### src/rtl/ev_timer_arbiter_if.sv
// Bundle of client, timestamper and result channels around ev_timer_arbiter.
// slave = arbiter view; master = the surrounding clients/timestamper/consumer.
interface ev_timer_arbiter_if #(
  parameter int N_CLI = 4,
  parameter int ID_W  = 3,
  parameter int TS_W  = 8
);
  localparam int CLI_W = $clog2(N_CLI);

  logic [N_CLI-1:0]      cli_start_valid;
  logic [N_CLI-1:0]      cli_start_ready;
  logic [ID_W-1:0]       cli_start_id;
  logic [N_CLI-1:0]      cli_end_valid;
  logic [N_CLI*ID_W-1:0] cli_end_id;
  logic [N_CLI-1:0]      cli_end_ready;
  logic                  ts_start_valid;
  logic                  ts_start_ready;
  logic [ID_W-1:0]       ts_start_id;
  logic                  ts_end_valid;
  logic                  ts_end_ready;
  logic [ID_W-1:0]       ts_end_id;
  logic                  ts_out_valid;
  logic                  ts_out_ready;
  logic [ID_W-1:0]       ts_out_id;
  logic [TS_W-1:0]       ts_out_delta;
  logic                  res_valid;
  logic                  res_ready;
  logic [CLI_W-1:0]      res_client;
  logic [ID_W-1:0]       res_id;
  logic [TS_W-1:0]       res_delta;
  logic                  end_err;
  logic                  pool_full;
  logic [ID_W:0]         alloc_cnt;

  modport slave (
    input  cli_start_valid, cli_end_valid, cli_end_id, ts_start_ready, ts_end_ready,
           ts_out_valid, ts_out_id, ts_out_delta, res_ready,
    output cli_start_ready, cli_start_id, cli_end_ready, ts_start_valid, ts_start_id,
           ts_end_valid, ts_end_id, ts_out_ready, res_valid, res_client, res_id,
           res_delta, end_err, pool_full, alloc_cnt
  );

  modport master (
    output cli_start_valid, cli_end_valid, cli_end_id, ts_start_ready, ts_end_ready,
           ts_out_valid, ts_out_id, ts_out_delta, res_ready,
    input  cli_start_ready, cli_start_id, cli_end_ready, ts_start_valid, ts_start_id,
           ts_end_valid, ts_end_id, ts_out_ready, res_valid, res_client, res_id,
           res_delta, end_err, pool_full, alloc_cnt
  );
endinterface

### src/rtl/ev_timer_arbiter.sv
// Shares one event_timestamper between N_CLI clients: owns the ID pool,
// round-robins start/end requests, checks end ownership and routes results.
module ev_timer_arbiter #(
  parameter int N_CLI = 4,
  parameter int ID_W  = 3,
  parameter int TS_W  = 8
) (
  input logic               clk,
  input logic               rst,
  ev_timer_arbiter_if.slave bus
);
  localparam int CLI_W = $clog2(N_CLI);
  localparam int NID   = 2**ID_W;

  logic [NID-1:0]   free_mask;
  logic [CLI_W-1:0] owner [NID];
  logic [CLI_W-1:0] rr_start_ptr;
  logic [CLI_W-1:0] rr_end_ptr;
  logic [ID_W:0]    alloc_cnt;
  logic             end_err;

  logic [ID_W-1:0]  free_id;
  logic             pool_full;
  logic             s_found, e_found, e_legal;
  logic [CLI_W-1:0] s_win, e_win;
  logic [ID_W-1:0]  e_id;
  logic             start_hs, end_fwd_hs, end_drop, ret_hs;
  int unsigned      s_idx, e_idx;

  always_comb begin
    pool_full = (free_mask == '0);
    free_id   = '0;
    // Scan from the top so the last hit, the lowest free ID, wins.
    for (int unsigned i = 0; i < NID; i++)
      if (free_mask[NID-1-i]) free_id = ID_W'(NID-1-i);

    s_found = 1'b0;
    s_win   = '0;
    s_idx   = 0;
    e_found = 1'b0;
    e_win   = '0;
    e_idx   = 0;
    e_id    = '0;
    for (int unsigned i = 0; i < N_CLI; i++) begin
      s_idx = (32'(rr_start_ptr) + i) % N_CLI;
      if (!s_found && bus.cli_start_valid[s_idx]) begin
        s_found = 1'b1;
        s_win   = CLI_W'(s_idx);
      end
      e_idx = (32'(rr_end_ptr) + i) % N_CLI;
      if (!e_found && bus.cli_end_valid[e_idx]) begin
        e_found = 1'b1;
        e_win   = CLI_W'(e_idx);
        e_id    = bus.cli_end_id[e_idx*ID_W +: ID_W];
      end
    end
    e_legal = e_found && !free_mask[e_id] && (owner[e_id] == e_win);
  end

  always_comb begin
    bus.ts_start_valid  = s_found && !pool_full;
    bus.ts_start_id     = free_id;
    bus.cli_start_id    = free_id;
    bus.cli_start_ready = '0;
    if (s_found && !pool_full)
      bus.cli_start_ready[s_win] = bus.ts_start_ready;
    start_hs = bus.ts_start_valid && bus.ts_start_ready;

    // Illegal ends are acknowledged immediately and never reach the timestamper.
    bus.ts_end_valid  = e_legal;
    bus.ts_end_id     = e_id;
    bus.cli_end_ready = '0;
    if (e_found)
      bus.cli_end_ready[e_win] = e_legal ? bus.ts_end_ready : 1'b1;
    end_fwd_hs = e_legal && bus.ts_end_ready;
    end_drop   = e_found && !e_legal;

    bus.res_valid    = bus.ts_out_valid;
    bus.ts_out_ready = bus.res_ready;
    bus.res_id       = bus.ts_out_id;
    bus.res_delta    = bus.ts_out_delta;
    bus.res_client   = owner[bus.ts_out_id];
    ret_hs = bus.ts_out_valid && bus.res_ready;

    bus.end_err   = end_err;
    bus.pool_full = pool_full;
    bus.alloc_cnt = alloc_cnt;
  end

  always_ff @(posedge clk) begin
    if (rst) begin
      free_mask    <= '1;
      for (int unsigned i = 0; i < NID; i++) owner[i] <= '0;
      rr_start_ptr <= '0;
      rr_end_ptr   <= '0;
      alloc_cnt    <= '0;
      end_err      <= 1'b0;
    end else begin
      end_err <= end_drop;
      // Retired and allocated IDs always differ, so both updates can land together.
      if (ret_hs) free_mask[bus.ts_out_id] <= 1'b1;
      if (start_hs) begin
        free_mask[free_id] <= 1'b0;
        owner[free_id]     <= s_win;
        rr_start_ptr       <= CLI_W'((32'(s_win) + 1) % N_CLI);
      end
      if (end_fwd_hs || end_drop)
        rr_end_ptr <= CLI_W'((32'(e_win) + 1) % N_CLI);
      if (start_hs && !ret_hs)
        alloc_cnt <= alloc_cnt + 1'b1;
      else if (!start_hs && ret_hs)
        alloc_cnt <= alloc_cnt - 1'b1;

      assert (!(start_hs && !ret_hs && alloc_cnt == (ID_W+1)'(NID)));
      assert (!(ret_hs && !start_hs && alloc_cnt == '0));
    end
  end
endmodule
### src/flat_wrapper.sv
// flat-port wrapper written by rule: the top's interface ports become plain ports
module ev_timer_arbiter_flat 
#(
  parameter int N_CLI = 4,
  parameter int ID_W  = 3,
  parameter int TS_W  = 8
)
  (clk, rst, bus_cli_start_valid, bus_cli_end_valid, bus_cli_end_id, bus_ts_start_ready, bus_ts_end_ready, bus_ts_out_valid, bus_ts_out_id, bus_ts_out_delta, bus_res_ready, bus_cli_start_ready, bus_cli_start_id, bus_cli_end_ready, bus_ts_start_valid, bus_ts_start_id, bus_ts_end_valid, bus_ts_end_id, bus_ts_out_ready, bus_res_valid, bus_res_client, bus_res_id, bus_res_delta, bus_end_err, bus_pool_full, bus_alloc_cnt);
  ev_timer_arbiter_if #(.N_CLI(N_CLI), .ID_W(ID_W), .TS_W(TS_W)) bus_i ();
  input logic clk;
  input logic rst;
  input wire logic [$bits(bus_i.cli_start_valid)-1:0] bus_cli_start_valid;
  input wire logic [$bits(bus_i.cli_end_valid)-1:0] bus_cli_end_valid;
  input wire logic [$bits(bus_i.cli_end_id)-1:0] bus_cli_end_id;
  input wire logic [$bits(bus_i.ts_start_ready)-1:0] bus_ts_start_ready;
  input wire logic [$bits(bus_i.ts_end_ready)-1:0] bus_ts_end_ready;
  input wire logic [$bits(bus_i.ts_out_valid)-1:0] bus_ts_out_valid;
  input wire logic [$bits(bus_i.ts_out_id)-1:0] bus_ts_out_id;
  input wire logic [$bits(bus_i.ts_out_delta)-1:0] bus_ts_out_delta;
  input wire logic [$bits(bus_i.res_ready)-1:0] bus_res_ready;
  output wire logic [$bits(bus_i.cli_start_ready)-1:0] bus_cli_start_ready;
  output wire logic [$bits(bus_i.cli_start_id)-1:0] bus_cli_start_id;
  output wire logic [$bits(bus_i.cli_end_ready)-1:0] bus_cli_end_ready;
  output wire logic [$bits(bus_i.ts_start_valid)-1:0] bus_ts_start_valid;
  output wire logic [$bits(bus_i.ts_start_id)-1:0] bus_ts_start_id;
  output wire logic [$bits(bus_i.ts_end_valid)-1:0] bus_ts_end_valid;
  output wire logic [$bits(bus_i.ts_end_id)-1:0] bus_ts_end_id;
  output wire logic [$bits(bus_i.ts_out_ready)-1:0] bus_ts_out_ready;
  output wire logic [$bits(bus_i.res_valid)-1:0] bus_res_valid;
  output wire logic [$bits(bus_i.res_client)-1:0] bus_res_client;
  output wire logic [$bits(bus_i.res_id)-1:0] bus_res_id;
  output wire logic [$bits(bus_i.res_delta)-1:0] bus_res_delta;
  output wire logic [$bits(bus_i.end_err)-1:0] bus_end_err;
  output wire logic [$bits(bus_i.pool_full)-1:0] bus_pool_full;
  output wire logic [$bits(bus_i.alloc_cnt)-1:0] bus_alloc_cnt;
  assign bus_i.cli_start_valid = bus_cli_start_valid;
  assign bus_i.cli_end_valid = bus_cli_end_valid;
  assign bus_i.cli_end_id = bus_cli_end_id;
  assign bus_i.ts_start_ready = bus_ts_start_ready;
  assign bus_i.ts_end_ready = bus_ts_end_ready;
  assign bus_i.ts_out_valid = bus_ts_out_valid;
  assign bus_i.ts_out_id = bus_ts_out_id;
  assign bus_i.ts_out_delta = bus_ts_out_delta;
  assign bus_i.res_ready = bus_res_ready;
  assign bus_cli_start_ready = bus_i.cli_start_ready;
  assign bus_cli_start_id = bus_i.cli_start_id;
  assign bus_cli_end_ready = bus_i.cli_end_ready;
  assign bus_ts_start_valid = bus_i.ts_start_valid;
  assign bus_ts_start_id = bus_i.ts_start_id;
  assign bus_ts_end_valid = bus_i.ts_end_valid;
  assign bus_ts_end_id = bus_i.ts_end_id;
  assign bus_ts_out_ready = bus_i.ts_out_ready;
  assign bus_res_valid = bus_i.res_valid;
  assign bus_res_client = bus_i.res_client;
  assign bus_res_id = bus_i.res_id;
  assign bus_res_delta = bus_i.res_delta;
  assign bus_end_err = bus_i.end_err;
  assign bus_pool_full = bus_i.pool_full;
  assign bus_alloc_cnt = bus_i.alloc_cnt;
  ev_timer_arbiter #(.N_CLI(N_CLI), .ID_W(ID_W), .TS_W(TS_W)) u_core (.clk(clk), .rst(rst), .bus(bus_i));
endmodule
### config.mk
export PLATFORM = ihp-sg13g2
export DESIGN_NAME = ev_timer_arbiter_flat
export DESIGN_NICKNAME = d
export VERILOG_FILES = /design/src/rtl/ev_timer_arbiter_if.sv /design/src/rtl/ev_timer_arbiter.sv /design/src/flat_wrapper.sv
export SDC_FILE = /design/constraint.sdc
export NUM_CORES = 1
export LEC_CHECK = 0
export BUFFER_PORTS_ARGS = -buffer_cell sg13g2_buf_2
export CAP_MARGIN = 15
export CORE_ASPECT_RATIO = 0.7
export CORE_MARGIN = 20
export CORE_UTILIZATION = 45
export DETAILED_ROUTE_END_ITERATION = 10
export GPL_TIMING_DRIVEN = 0
export PLACE_DENSITY = 0.77
export REMOVE_ABC_BUFFERS = 1
export SLEW_MARGIN = 20
export SYNTH_ARGS = -nofsm -noshare
export SYNTH_HDL_FRONTEND = slang
export SYNTH_SLANG_ARGS = --single-unit
export TNS_END_PERCENT = 20
### constraint.sdc
create_clock -name clk -period 4.48 [get_ports clk]
set_input_delay 1.344 -clock clk [delete_from_list [all_inputs] [get_ports clk]]
set_output_delay 1.344 -clock clk [all_outputs]
set_load 0.01 [all_outputs]
### Word-level counts from Yosys, hierarchy flattened

Memories as Yosys holds them, arrays and structs flattened.
Index checks and enable logic that the tools add are counted.

* output and inout bits: 40
* latch bits: 0
* input port bits: 37
* memory bits (writable): 16
* bits in read-only memories: 0
* flip-flop bits (word level): 17
* logic and storage cells: 151
* memories kept: 1

* $lt $le $gt $ge: 17
* add/sub/neg operators: 10
* multipliers: 4
* equal/unequal tests: 1
* muxes and demuxes: 70
* bitwise operators: 5
* shift-type cells: 4
* reduce and logical (&&, ||, !) cells: 34
* divide/modulo/power cells: 0

Memories
* u_core.owner: words 8, bits a word 2, rd ports 2, clocked after Yosys merged registers in 0, write ports 8, RTL line ev_timer_arbiter.sv:16 `logic [CLI_W-1:0] owner [NID];`

Operators by type and width (count)
* $shiftx A12 B33 Y3: 4
* $mux W3: 13
* $lt A2 B3 Y1 const B: 10
* $mux W1: 28
* $mux W8: 3
* $logic_and A1 B1 Y1: 19
* $mux W2: 9
* $bmux W1 S2: 8
* $mul A2 B2 Y4 const B: 4
* $mux W4: 4
* $lt A3 B4 Y1 const B: 3
* $logic_not A1 Y1: 11
* $add A2 B1 Y2 const B: 4
* $add A2 B2 Y2 const B: 4
* $and A4 B4 Y4: 2
* $and A8 B8 Y8: 1
* $logic_not A8 Y1: 1
* $not A8 Y8: 1
* $or A8 B8 Y8: 1
* $demux W1 S3: 2
* $ge A3 B1 Y1 const B: 2
* $add A4 B1 Y4 const B: 1
* $demux W1 S2: 2
* $ge A2 B1 Y1 const B: 2
* other kinds (6): 6

### Longest topological paths before layout

Gate-level depths: netlist of the first run.

* depth in word-level cells: 20
* mapped depth: 13
* depth with buffers taken out: 11

### Worst setup path before layout of the first run

Ideal clock, no wire load.

* path kind: input port to output port
* start: input bus_cli_end_valid[1]
* end: output bus_cli_end_ready[0]
* data required time: 3.136 ns
* data arrival time: 2.803 ns
* cell stages on the path: 12
* setup slack: 0.333 ns
* buffers on the path: 1
* cells stage by stage: nor2b_1 and2_1 a221oi_1 nand2b_1 and3_1 buf_2 inv_1 mux4_1 mux2_1 o21ai_1 o21ai_1 nor3_1

* cells in the longest elaborated chain, start to end: 20
* elaborated cells on any way between the ends: 41

RTL lines
* from (decl): RTL line flat_wrapper.sv:13 `input wire logic [$bits(bus_i.cli_end_valid)-1:0] bus_cli_end_valid;`
* $bmux W1 S2: RTL line ev_timer_arbiter.sv:51 `if (!e_found && bus.cli_end_valid[e_idx]) begin`
* $mux W1 (implied by the code): RTL line ev_timer_arbiter.sv:51
* $mux W1: RTL line ev_timer_arbiter.sv:51
* $logic_not A1 Y1: RTL line ev_timer_arbiter.sv:51
* $logic_and A1 B1 Y1: RTL line ev_timer_arbiter.sv:51
* $mux W1: RTL line ev_timer_arbiter.sv:51
* $logic_not A1 Y1: RTL line ev_timer_arbiter.sv:51
* $logic_and A1 B1 Y1: RTL line ev_timer_arbiter.sv:51
* [... 4 more ...]
* via bus_ts_end_id[0]: RTL line flat_wrapper.sv:27 `output wire logic [$bits(bus_i.ts_end_id)-1:0] bus_ts_end_id;`
* $bmux W1 S3: RTL line ev_timer_arbiter.sv:57 `e_legal = e_found && !free_mask[e_id] && (owner[e_id] == e_win);`
* $mux W1 (implied by the code): RTL line ev_timer_arbiter.sv:57
* $logic_not A1 Y1: RTL line ev_timer_arbiter.sv:57
* $logic_and A1 B1 Y1: RTL line ev_timer_arbiter.sv:57
* $logic_and A1 B1 Y1 (*): RTL line ev_timer_arbiter.sv:57
* $mux W1 (*): RTL line ev_timer_arbiter.sv:74 `bus.cli_end_ready[e_win] = e_legal ? bus.ts_end_ready : 1'b1;`
* $and A4 B4 Y4 (no source line) (*)
* $mux W4 (*): RTL line ev_timer_arbiter.sv:73 `if (e_found)`
* to (decl): RTL line flat_wrapper.sv:23 `output wire logic [$bits(bus_i.cli_end_ready)-1:0] bus_cli_end_ready;`

The timed path passes the listed nets; every way through them passes the cells marked *. The select of a mux whose other input is x is not followed.

### Final worst setup path of the first run

* start: input bus_cli_end_valid[2]
* end: output bus_cli_end_ready[0]

* cells in the longest elaborated chain, start to end: 20
* elaborated cells on any way between the ends: 41

RTL lines (RTL line)
* $bmux W1 S2: ev_timer_arbiter.sv:51
* $mux W1 (implied by the code): ev_timer_arbiter.sv:51
* $mux W1: ev_timer_arbiter.sv:51
* $logic_not A1 Y1: ev_timer_arbiter.sv:51
* $logic_and A1 B1 Y1: ev_timer_arbiter.sv:51
* $mux W1: ev_timer_arbiter.sv:51
* $logic_not A1 Y1: ev_timer_arbiter.sv:51
* $logic_and A1 B1 Y1: ev_timer_arbiter.sv:51
* [... 3 more ...]
* $mux W3: ev_timer_arbiter.sv:51
* $bmux W1 S3: ev_timer_arbiter.sv:57
* $mux W1 (implied by the code): ev_timer_arbiter.sv:57
* $logic_not A1 Y1: ev_timer_arbiter.sv:57
* $logic_and A1 B1 Y1 (2 in a row): ev_timer_arbiter.sv:57
* $mux W1: ev_timer_arbiter.sv:74
* $and A4 B4 Y4 (no source line)
* $mux W4 (*): ev_timer_arbiter.sv:73

Mark *: on every way between the ends. The rest lies on a longest branch, timed or not. The select of a mux whose other input is x is not followed.

==> metrics.md, run 1 <==
| Metric | Value |
|---|---|
| Metal3 Wirelength | `4642 um` |
| Tapcell Cnt | `0` |
| Worst VDD drop | `1.315 mV` |
| Fin crit share | `100.7%` |
| Most frequent CP cell | `buf_16` |
| Seq/Total Area, Yosys | `33.96%` |
| Hold Startpoint | `u_core.owner[4][0]` |
| Fmax | `221.8 MHz` |
| Final GP Congestion | `0.4675` |
| Tmin final | `4509 ps` |
| Crit end category | `output pin` |
| Final nets | `485` |
| CTS tree | `built` |
| Vias/cell | `5.916` |
| Root buf cell | `buf_4` |
| Inserted Diodes | `0` |
| Mapped cell area | `4761 um2` |
| Avg Synthesized Cell Area | `14.04 um2` |
| Commonest cells in the netlist | `nor2_1 (41), nand2_1 (38), o21ai_1 (37)` |
| Register share of total power | `48.3%` |
| Final setup viols | `1` |
| CP cell instances | `buf_16, buf_16, or2_1, a21o_1, a22oi_1, nor4_2, inv_4, buf_1, mux2_1, mux4_1, xnor2_1, nand2b_1, o21ai_1, nor3_2, buf_2` |
| Post-route cell area | `5839 um2` |
| Internal power | `0.6288 mW` |
| P_leak | `302.9 nW` |
| I/O pin total | `77` |
| Share of cells above drive strength 1 | `18.76%` |
| Worst Reg2Reg Path Length in Cells | `17` |
| Clock transition at path regs | `40 ps` |
| Fill cells | `562` |
| Hold path endpoint | `u_core.owner[4][0]` |
| WHS Path Cells | `2` |
| Vias in the first global route | `2633` |
| #FFs+latches synth | `33` |
| Core footprint | `10180 um2` |
| Worst Hold Class | `reg2reg` |
| Placed inst area | `5372 um2` |
| Post-synth top area share | `33.96%` |
| Yosys warnings | `1` |
| Max-cap violations | `0` |
| Port Buffers | `60` |
| Largest stage delay, worst path | `250 ps` |
| Placed Instances | `419` |
| Worst-margin pin slew | `616.4 ps` |
| Outcome | `complete, but fails checks` |
| Ys flop type | `dfrbpq_1` |
| Worst R2R End | `u_core.rr_end_ptr[1]` |
| Wire length on Metal2 | `6235 um` |
| Required time worst endpoint | `3140 ps` |
| Crit path DAT | `3170 ps` |
| Util after Layout | `57.36%` |
| PwrDens | `148.3 nW/um2` |
| Metal4 Usage GRT | `0.1576%` |
| Drt drc | `0` |
| H-tree depth | `3` |
| Yosys cell types | `33` |
| Num CTS Buffers | `9` |
| Critical Path Start Type | `input pin` |
| Critical setup path kind | `in2out` |
| Slowest CP cell | `nor4_2` |
| Latest clock arrival within the worst-skew pair | `230 ps` |
| Most frequent cell after synthesis | `nor2_1` |
| FF/Latch Area | `1617 um2` |
| Die Y | `126.1 um` |
| Worst-path maximum fanout | `8` |
| DIE AREA | `20540 um2` |
| Chip width | `162.9 um` |
| Critical path depth in cells | `15` |
| Total wire length | `11430 um` |
| Final worst setup slack | `-29.18 ps` |
| P&R area growth vs syn | `22.64%` |
| Area contributors post-synth | `dfrbpq_1 (34%), mux2_1 (7.2%), o21ai_1 (7.1%)` |
| Initial antenna violation count | `0` |
| Sum Neg Setup Slack | `-29.18 ps` |
| Pins over their slew limit | `0` |
| Multi-input logic area | `2778 um2` |
| Vias | `2680` |
| Reg2Reg Setup Slack | `1720 ps` |
| Critical register-to-register path startpoint | `u_core.rr_end_ptr[0]` |
| First-pass GRT wire length | `16800 um` |
| Sink Count | `33` |
| Sw frac | `27.35%` |
| Placement row count | `22` |
| Post-DR wirelength/cell | `25.22 um` |
| DP HPWL | `8803 um` |
| GRT Residual Overflow | `0` |
| Metal4 Routed Length | `548 um` |
| Metal2 GRT Util | `18.57%` |
| NetSw | `0.2369 mW` |
| Max-fanout violation count | `0` |
| Maximum clock path buffer count | `2` |
| Busiest grt layer | `Metal2` |
| Hold Violations, Final | `0` |
| Starting Density | `46.77%` |
| Metal3 Usage GRT | `11.04%` |
| DR iter-0 viols | `190` |
| Area leader, netlist | `dfrbpq_1` |
| Worst Path Buf+Inv | `5` |
| Combinational power share | `33.8%` |
| TritonRoute pass-1 iters | `4` |
| GRT Util Overall | `7.208%` |
| # hold bufs at CTS | `0` |
| Skew final | `5.764 ps` |
| Clock power share | `17.9%` |
| Largest net degree at the start of global routing | `9` |
| Rel. slew slack | `75.42%` |
| Total chip power | `0.8660 mW` |
| Post-Synthesis Cells | `339` |
| CP top delay family | `simple AND/OR/NAND/NOR gates` |
| Failing checks | `negative setup slack` |
| Setup repair after global routing missed its margin | `yes` |
| Antenna viol nets, final | `0` |
| Fin cells | `453` |
-- routing by layer --
metal / vias up / part of all wire, %
Metal1: 1381 / -
Metal2: 1198 / 55
Metal3: 101 / 41
Metal4: 0 / 4.8
Metal5: - / 0
-- repair_timing --
| item | 4_1_cts | 5_1_grt |
|---|---|---|
| setup endpoints to repair | 5 | 5 |
| hold endpoints to repair | 0 | 0 |
| gates resized for setup | 3 | 19 |
| pin swaps | 4 | 15 |
| setup buffers | 5 | 13 |
-- logic make-up (layout without fill, tap and decap cells) --
| logic type | count (synthesis) | count (layout) | synth area share, % |
|---|---|---|---|
| DFF | 33 | 33 | 33.96 |
| muxes | 28 | 28 | 14.06 |
| buffers and inverters | 46 | 128 | 8.118 |
| and+or+nand+nor | 137 | 137 | 23.90 |
| AOI/OAI and AO/OA | 87 | 87 | 17.68 |
| other | 1 | 33 | 0.1524 |
| xor gates and xnor gates | 7 | 7 | 2.134 |
-- final cells by class --
cell class	instances	area share, %
clock buffers	9	2.237
clock inverters	7	0.6526
inverters	17	1.802
multi-input cells	259	47.58
flip-flops and latches	33	27.69
tie cells	33	4.102
repair buffers	95	15.94
-- flip-flops by register name, indices dropped and copies added, names as in the netlist --
signal / count
u_core.rr_start_ptr: 2
u_core.owner: 16
u_core.bus.end_err: 1
u_core.rr_end_ptr: 2
u_core.free_mask: 8
u_core.bus.alloc_cnt: 4
-- placed cells by master, fill, tap and decap left out, drive strengths merged --
cell / Yosys / routed
xor2: 1 / 1
o21ai: 37 / 37
tiehi: 1 / 33
nor3: 4 / 4
a221oi: 6 / 6
nor2b: 13 / 13
dfrbpq: 33 / 33
xnor2: 6 / 6
mux4: 8 / 8
a21oi: 36 / 36
or3: 1 / 1
and3: 2 / 2
nand3: 5 / 5
and4: 1 / 1
and2: 15 / 15
mux2: 20 / 20
buf: 29 / 104
nand2: 38 / 38
a21o: 2 / 2
or2: 3 / 3
nand2b: 8 / 8
a22oi: 6 / 6
nand4: 1 / 1
nor4: 4 / 4
inv: 17 / 24
nor2: 42 / 42
-- worst max path at each step --
stage                            to  slack (ps)                  from
2_1_floorplan  bus_cli_end_ready[0]         320  bus_cli_end_valid[1]
3_3_place_gp   bus_cli_end_ready[0]        -140  bus_cli_end_valid[1]
3_5_place_dp   bus_cli_end_ready[0]        -270  bus_cli_end_valid[2]
4_1_cts        bus_cli_end_ready[0]           6  bus_cli_end_valid[2]
5_1_grt        bus_cli_end_ready[0]         -90  bus_cli_end_valid[2]
6_report       bus_cli_end_ready[0]         -30  bus_cli_end_valid[2]
-- power groups by stage --
stage / Clock [mW] / Sequential (mW) / Combinational (mW)
global route: 0.169 / 0.420 / 0.315
detailed placement: 0 / 0.423 / 0.255
CTS: 0.157 / 0.418 / 0.262
floorplan: 0 / 0.426 / 0.166
global placement: 0 / 0.429 / 0.237
finish: 0.155 / 0.419 / 0.292
-- worst reg2reg max path, delay by kind of cell (launching register included) --
kind,cells,stage delay (ps)
DFF,1,180
xor gates and xnor gates,1,120
and+or+nand+nor,4,550
buffers and inverters,8,1120
AOI/OAI and AO/OA,2,370
muxes,2,320
-- stage by stage --
| stage | hold slack (ps) | setup WS [ps] |
|---|---|---|
| after global placement | 310.8 | -136.6 |
| after global routing | 355.4 | -94.65 |
| final | 333.6 | -29.18 |
| after detailed placement | 316.4 | -268.1 |
| after floorplan | 286.7 | 323.2 |
| after CTS | 329.0 | 6.065 |
(Power assumes the default switching activity.)
==> run 2, diff against run 1 <==
==> constraint.sdc (replaced) <==
create_clock -name clk -period 4.48 [get_ports clk]
set_input_delay 1.344 -clock clk [delete_from_list [all_inputs] [get_ports clk]]
set_output_delay 1.344 -clock clk [all_outputs]
set_load 0.05 [all_outputs]
==> metrics.md, run 2 (synthesized netlist as in run 1, its figures left out) <==
| Metric | Value |
|---|---|
| Initial antenna violation count | `0 (unchanged)` |
| Vias/cell | `6.185 (+4.5%)` |
| Worst Path Buf+Inv | `6 (+1)` |
| CP cell instances | `buf_16, buf_16, or2_1, a21o_2, a221oi_1, nor4_2, buf_1, mux2_2, a21oi_1, a221oi_1, o21ai_1, buf_2, buf_1, nor2b_2, buf_8` |
| TritonRoute pass-1 iters | `4 (unchanged)` |
| Crit path DAT | `3150 ps (-20 ps)` |
| GRT Util Overall | `7.882% (+0.67 points)` |
| Final GP Congestion | `0.4675 (unchanged)` |
| Critical Path Start Type | `input pin` |
| I/O pin total | `77 (unchanged)` |
| DR iter-0 viols | `174 (-8.4%)` |
| Tapcell Cnt | `0 (unchanged)` |
| Core footprint | `10180 um2 (unchanged)` |
| P&R area growth vs syn | `28.05%` |
| Failing checks | `negative setup slack` |
| Num CTS Buffers | `9 (unchanged)` |
| Post-DR wirelength/cell | `26.81 um (+6.3%)` |
| Hold Violations, Final | `0 (unchanged)` |
| Max-cap violations | `0 (unchanged)` |
| P_leak | `292.6 nW (-3.4%)` |
| Tmin final | `4497 ps (-12.03 ps)` |
| Wire length on Metal2 | `6235 um (unchanged)` |
| Latest clock arrival within the worst-skew pair | `230 ps (about the same)` |
| Top Registers | `u_core.owner: 16 flops, u_core.free_mask: 8 flops, u_core.bus.alloc_cnt: 4 flops` |
| Largest register FFs | `16 (unchanged)` |
| First-pass GRT wire length | `18330 um (+9.1%)` |
| Metal4 Routed Length | `1357 um (+150%)` |
| Setup repair after global routing missed its margin | `yes` |
| Worst Hold Class | `reg2reg` |
| H-tree depth | `3 (unchanged)` |
| Max-fanout violation count | `0 (unchanged)` |
| Skew final | `9.388 ps (+3.624 ps)` |
| Outcome | `complete, but fails checks` |
| Rel. slew slack | `72.15% (-3.3 points)` |
| Fin crit share | `100.4% (-0.27 points)` |
| Slowest CP cell | `a221oi_1` |
| Worst-margin pin slew | `698.4 ps (+82.04 ps)` |
| Root buf cell | `buf_4` |
| Worst VDD drop | `1.443 mV (+9.8%)` |
| Final worst setup slack | `-17.16 ps (+12.03 ps)` |
| Final nets | `503 (+3.7%)` |
| Vias | `2913 (+8.7%)` |
| Metal3 Wirelength | `5034 um (+8.4%)` |
| Maximum clock path buffer count | `2 (unchanged)` |
| DIE AREA | `20540 um2 (unchanged)` |
| Clock transition at path regs | `40 ps (about the same)` |
| Post-route cell area | `6096 um2 (+4.4%)` |
| Required time worst endpoint | `3140 ps (about the same)` |
| Die Y | `126.1 um (unchanged)` |
| Util after Layout | `59.89% (+2.5 points)` |
| Largest stage delay, worst path | `220 ps (-30 ps)` |
| Placed inst area | `5372 um2 (unchanged)` |
| Critical setup path kind | `in2out` |
| Worst-path maximum fanout | `8 (unchanged)` |
| Starting Density | `46.77% (unchanged)` |
| Final setup viols | `2 (+1)` |
| Port Buffers | `60 (unchanged)` |
| PwrDens | `157.8 nW/um2 (+6.4%)` |
| Share of cells above drive strength 1 | `19.75% (+0.98 points)` |
| Chip width | `162.9 um (unchanged)` |
| Vias in the first global route | `2796 (+6.2%)` |
| Drt drc | `0 (unchanged)` |
| GRT Residual Overflow | `0 (unchanged)` |
| Most frequent cells in the layout | `buf_2 (55), buf_1 (48), o21ai_1 (37), nor2_1 (37), nand2_1 (37)` |
| Fmax | `222.4 MHz (+0.27%)` |
| # hold bufs at CTS | `0 (unchanged)` |
| CP top delay family | `compound AO/OA/AOI/OAI gates` |
| Largest reg by FF count | `u_core.owner` |
| Pins over their slew limit | `0 (unchanged)` |
| Crit end category | `output pin` |
| Inserted Diodes | `0 (unchanged)` |
| Total wire length | `12630 um (+11%)` |
| Sink Count | `33 (unchanged)` |
| Largest net degree at the start of global routing | `9 (unchanged)` |
| Commonest non-fill, non-tap cell in the layout | `buf_2` |
| Placement row count | `22 (unchanged)` |
| DP HPWL | `8803 um (unchanged)` |
| CTS tree | `built` |
| Antenna viol nets, final | `0 (unchanged)` |
[run 2: cell types whose count changed in the layout (fill, tap and decap cells not counted), moves of 2 or more]
cell / change
buf_1: +15
buf_2: -2
buf_8: +4
nor2_1: -2
nor2_2: +2
[run 2: path summary, 6_finish.rpt]
kind	from	end	slack, ps	cells after the start
setup / recovery	bus_cli_end_valid[2]	bus_ts_end_valid	-20	15
hold / removal	u_core.owner[4][0]	u_core.owner[4][0]	330	2
setup reg to reg	u_core.rr_end_ptr[0]	u_core.rr_end_ptr[1]	620	33
hold reg to reg	u_core.owner[4][0]	u_core.owner[4][0]	330	2
[run 2: metal layers]
layer	vias up	track usage, %	part of all wire (%)
Metal1	1419	-	-
Metal2	1314	20.48	49
Metal3	180	11.49	40
Metal4	0	0.7652	11
Metal5	-	0	0
[run 2: layout make-up]
cell class | instances | area (um2)
clock buffer | 9 | 130.6
multi-input combinational | 259 | 2798
inverter | 17 | 112.5
tie | 33 | 239.5
sequential | 33 | 1617
clock inverter | 7 | 38.10
fill | 541 | 4082
timing repair buffer | 113 | 1161
[run 2: stage by stage]
stage	setup TNS (ps)	instances	total power [mW]	hold WS [ps]	setup slack, ps
detailed placement	-1030	419	0.7302	316.4	-330.3
finish	-22.82	471	0.9622	331.0	-17.16
global route	-416.3	471	1.002	355.4	-85.76
CTS	-24.96	465	0.9251	329.0	-24.96
floorplan	-253.6	342	0.6412	286.7	-161.0
global placement	-444.3	402	0.7189	310.8	-198.8
[run 2: worst reg2reg max path: cells and delay by family, from the launching register on]
kind	cells	stage delay (ps)
buffers and inverters	24	2280
and+or+nand+nor	4	520
AOI/OAI and AO/OA	2	360
muxes	2	300
DFF	1	180
xor gates and xnor gates	1	110
[run 2: report_power, final]
part           total, mW  switching (mW)  internal, mW
logic              0.388           0.217         0.171
registers          0.419          0.0106         0.408
clock network      0.155          0.0770        0.0782
[run 2: what timing repair did]
action                     4_1_cts  5_1_grt
resized for setup               17       24
setup buffers                   30       14
pin swaps                        7       21
setup endpoints to repair        5        7
==> run 3, diff against run 2 <==
--- a/config.mk
+++ b/config.mk
@@ -14,6 +14,7 @@
 export GPL_TIMING_DRIVEN = 0
 export PLACE_DENSITY = 0.77
 export REMOVE_ABC_BUFFERS = 1
+export SETUP_SLACK_MARGIN = 0.1
 export SLEW_MARGIN = 20
 export SYNTH_ARGS = -nofsm -noshare
 export SYNTH_HDL_FRONTEND = slang
==> metrics.md, run 3 (synthesized netlist as in run 1, its figures left out) <==
| Metric | Value |
|---|---|
| Critical setup path kind | `in2reg` |
| Sink Count | `33 (unchanged)` |
| Rel. slew slack | `69.86% (-2.3 points)` |
| Share of cells above drive strength 1 | `22.36% (+2.6 points)` |
| Worst VDD drop | `1.337 mV (-7.3%)` |
| H-tree depth | `3 (unchanged)` |
| DR iter-0 viols | `310 (+78%)` |
| PwrDens | `160.8 nW/um2 (+1.9%)` |
| Worst-path maximum fanout | `7 (-1)` |
| Tapcell Cnt | `0 (unchanged)` |
| GRT Residual Overflow | `0 (unchanged)` |
| Inserted Diodes | `0 (unchanged)` |
| Slowest CP cell | `nor4_2` |
| DP HPWL | `8803 um (unchanged)` |
| WHS Path Cells | `2 (unchanged)` |
| # hold bufs at CTS | `0 (unchanged)` |
| Critical register-to-register path startpoint | `u_core.rr_end_ptr[0]` |
| Starting Density | `46.77% (unchanged)` |
| Skew final | `11.28 ps (+1.896 ps)` |
| Fmax | `198.4 MHz (-11%)` |
| CTS tree | `built` |
| Drt drc | `0 (unchanged)` |
| Critical Path Start Type | `input pin` |
| Fin cells | `492 (+4.5%)` |
| Reg2Reg Setup Slack | `-100 ps (-720 ps)` |
| Worst-margin pin slew | `755.7 ps (+57.31 ps)` |
| Largest reg by FF count | `u_core.owner` |
| Maximum clock path buffer count | `2 (unchanged)` |
| Hold Startpoint | `u_core.owner[4][0]` |
| Root buf cell | `buf_4` |
| Worst Reg2Reg Path Length in Cells | `41 (+24%)` |
| Outcome | `complete, but fails checks` |
| Hold path endpoint | `u_core.owner[4][0]` |
| Max-fanout violation count | `0 (unchanged)` |
| Placement row count | `22 (unchanged)` |
| Hold Violations, Final | `0 (unchanged)` |
| Largest register FFs | `16 (unchanged)` |
| Worst R2R End | `u_core.rr_end_ptr[1]` |
| I/O pin total | `77 (unchanged)` |
| First-pass GRT wire length | `19260 um (+5.1%)` |
| Final nets | `524 (+4.2%)` |
| Die Y | `126.1 um (unchanged)` |
| Most frequent CP cell | `buf_1` |
| Post-route cell area | `6347 um2 (+4.1%)` |
| Clock transition at path regs | `50 ps (about the same)` |
| DIE AREA | `20540 um2 (unchanged)` |
| Largest stage delay, worst path | `280 ps (+60 ps)` |
| Latest clock arrival within the worst-skew pair | `230 ps (about the same)` |
| Crit end category | `flop` |
| Fin crit share | `112.5% (+12 points)` |
| Placed inst area | `5372 um2 (unchanged)` |
| P_leak | `286.3 nW (-2.2%)` |
| Chip width | `162.9 um (unchanged)` |
| GRT Util Overall | `8.298% (+0.42 points)` |
| Final GP Congestion | `0.4675 (unchanged)` |
| Crit path DAT | `5160 ps (+2010 ps)` |
| Max-cap violations | `0 (unchanged)` |
| Core footprint | `10180 um2 (unchanged)` |
| Total wire length | `14140 um (+12%)` |
| Hold_ws | `330.1 ps (-0.8580 ps)` |
| Final worst setup slack | `-559.3 ps (-542.1 ps)` |
| Vias | `3137 (+7.7%)` |
| Final setup viols | `7 (+5)` |
| Worst Hold Class | `reg2reg` |
| Num CTS Buffers | `9 (unchanged)` |
| Initial antenna violation count | `0 (unchanged)` |
| Placed Instances | `419 (unchanged)` |
| Top Registers | `u_core.owner: 16 flops, u_core.free_mask: 8 flops, u_core.bus.alloc_cnt: 4 flops` |
| Setup repair after global routing missed its margin | `yes` |
| P&R area growth vs syn | `33.31%` |
| Pins over their slew limit | `0 (unchanged)` |
| Fill cells | `507 (-6.3%)` |
| Commonest non-fill, non-tap cell in the layout | `buf_2` |
| Tmin final | `5039 ps (+542.1 ps)` |
| Post-DR wirelength/cell | `28.74 um (+7.2%)` |
| Largest net degree at the start of global routing | `9 (unchanged)` |
| TritonRoute pass-1 iters | `5 (+1)` |
| Port Buffers | `60 (unchanged)` |
| Vias/cell | `6.376 (+3.1%)` |
| Failing checks | `negative setup slack` |
| Most frequent cells in the layout | `buf_2 (63), buf_1 (57), nor2_1 (38)` |
| Required time worst endpoint | `4600 ps (+1460 ps)` |
| Antenna viol nets, final | `0 (unchanged)` |
| Vias in the first global route | `2868 (+2.6%)` |
==> run 3: cell count changes in the layout (fill, tap and decap cells not counted), sizes merged <==
cell,delta
buf,+21
==> run 3: what timing repair did <==
item	CTS	global route
pin swaps	9	18
setup endpoints to repair	5	7
resized for setup	27	32
endpoints found under the hold margin	0	0
setup buffers	39	18
==> run 3: critical path, delay by kind of cell <==
kind	cells	cell delay [ps]
AO/OA/AOI/OAI	5	800
buffers and inverters	30	2260
multiplexers	1	160
AND/OR/NAND/NOR	4	570
==> run 3: power by group <==
| part | switching, mW | internal [mW] |
|---|---|---|
| sequential | 0.0103 | 0.408 |
| clock | 0.0784 | 0.0783 |
| combinational | 0.241 | 0.204 |
| total | 0.330 | 0.690 |
==> run 3: how the worst max path moves through the flow <==
stage / startpoint / to / cells past startpoint / slack [ps]
detailed placement: bus_cli_end_valid[2] / bus_cli_end_ready[0] / 14 / -330
CTS: bus_cli_end_valid[2] / bus_cli_end_ready[0] / 13 / 60
global route: bus_cli_end_valid[3] / u_core.rr_end_ptr[1] / 40 / -690
global placement: bus_cli_end_valid[1] / bus_cli_end_ready[0] / 13 / -200
floorplan: bus_cli_end_valid[1] / bus_cli_end_ready[0] / 11 / -160
finish: bus_cli_end_valid[2] / u_core.rr_end_ptr[1] / 40 / -560
==> run 3: per-layer routing <==
metal | wire length, um | up-vias | track usage, %
Metal5 | 81 | - | 0
Metal3 | 5418 | 249 | 11.87
Metal2 | 6698 | 1416 | 21.63
Metal4 | 1942 | 12 | 1.035
Metal1 | - | 1460 | -
==> run 3: cell type report <==
class	instances	area (um2)	area share, %
tie	33	239.5	3.774
multi-input combinational	259	2812	44.31
clock buffer	9	130.6	2.058
clock inverter	7	38.10	0.6003
sequential	33	1617	25.47
timing repair buffer	134	1403	22.10
inverter	17	107.1	1.687
==> run 3: through the flow <==
step                TNS, ps  worst slack [ps]  utilization [%]  total power [mW]
global placement     -444.3            -198.8            51.57            0.7189
floorplan            -253.6            -161.0                -            0.6412
finish                -2165            -559.3            62.35             1.021
global route          -3024            -689.7            62.35             1.058
CTS                       0             55.50            59.02            0.9368
detailed placement    -1030            -330.3            52.78            0.7302
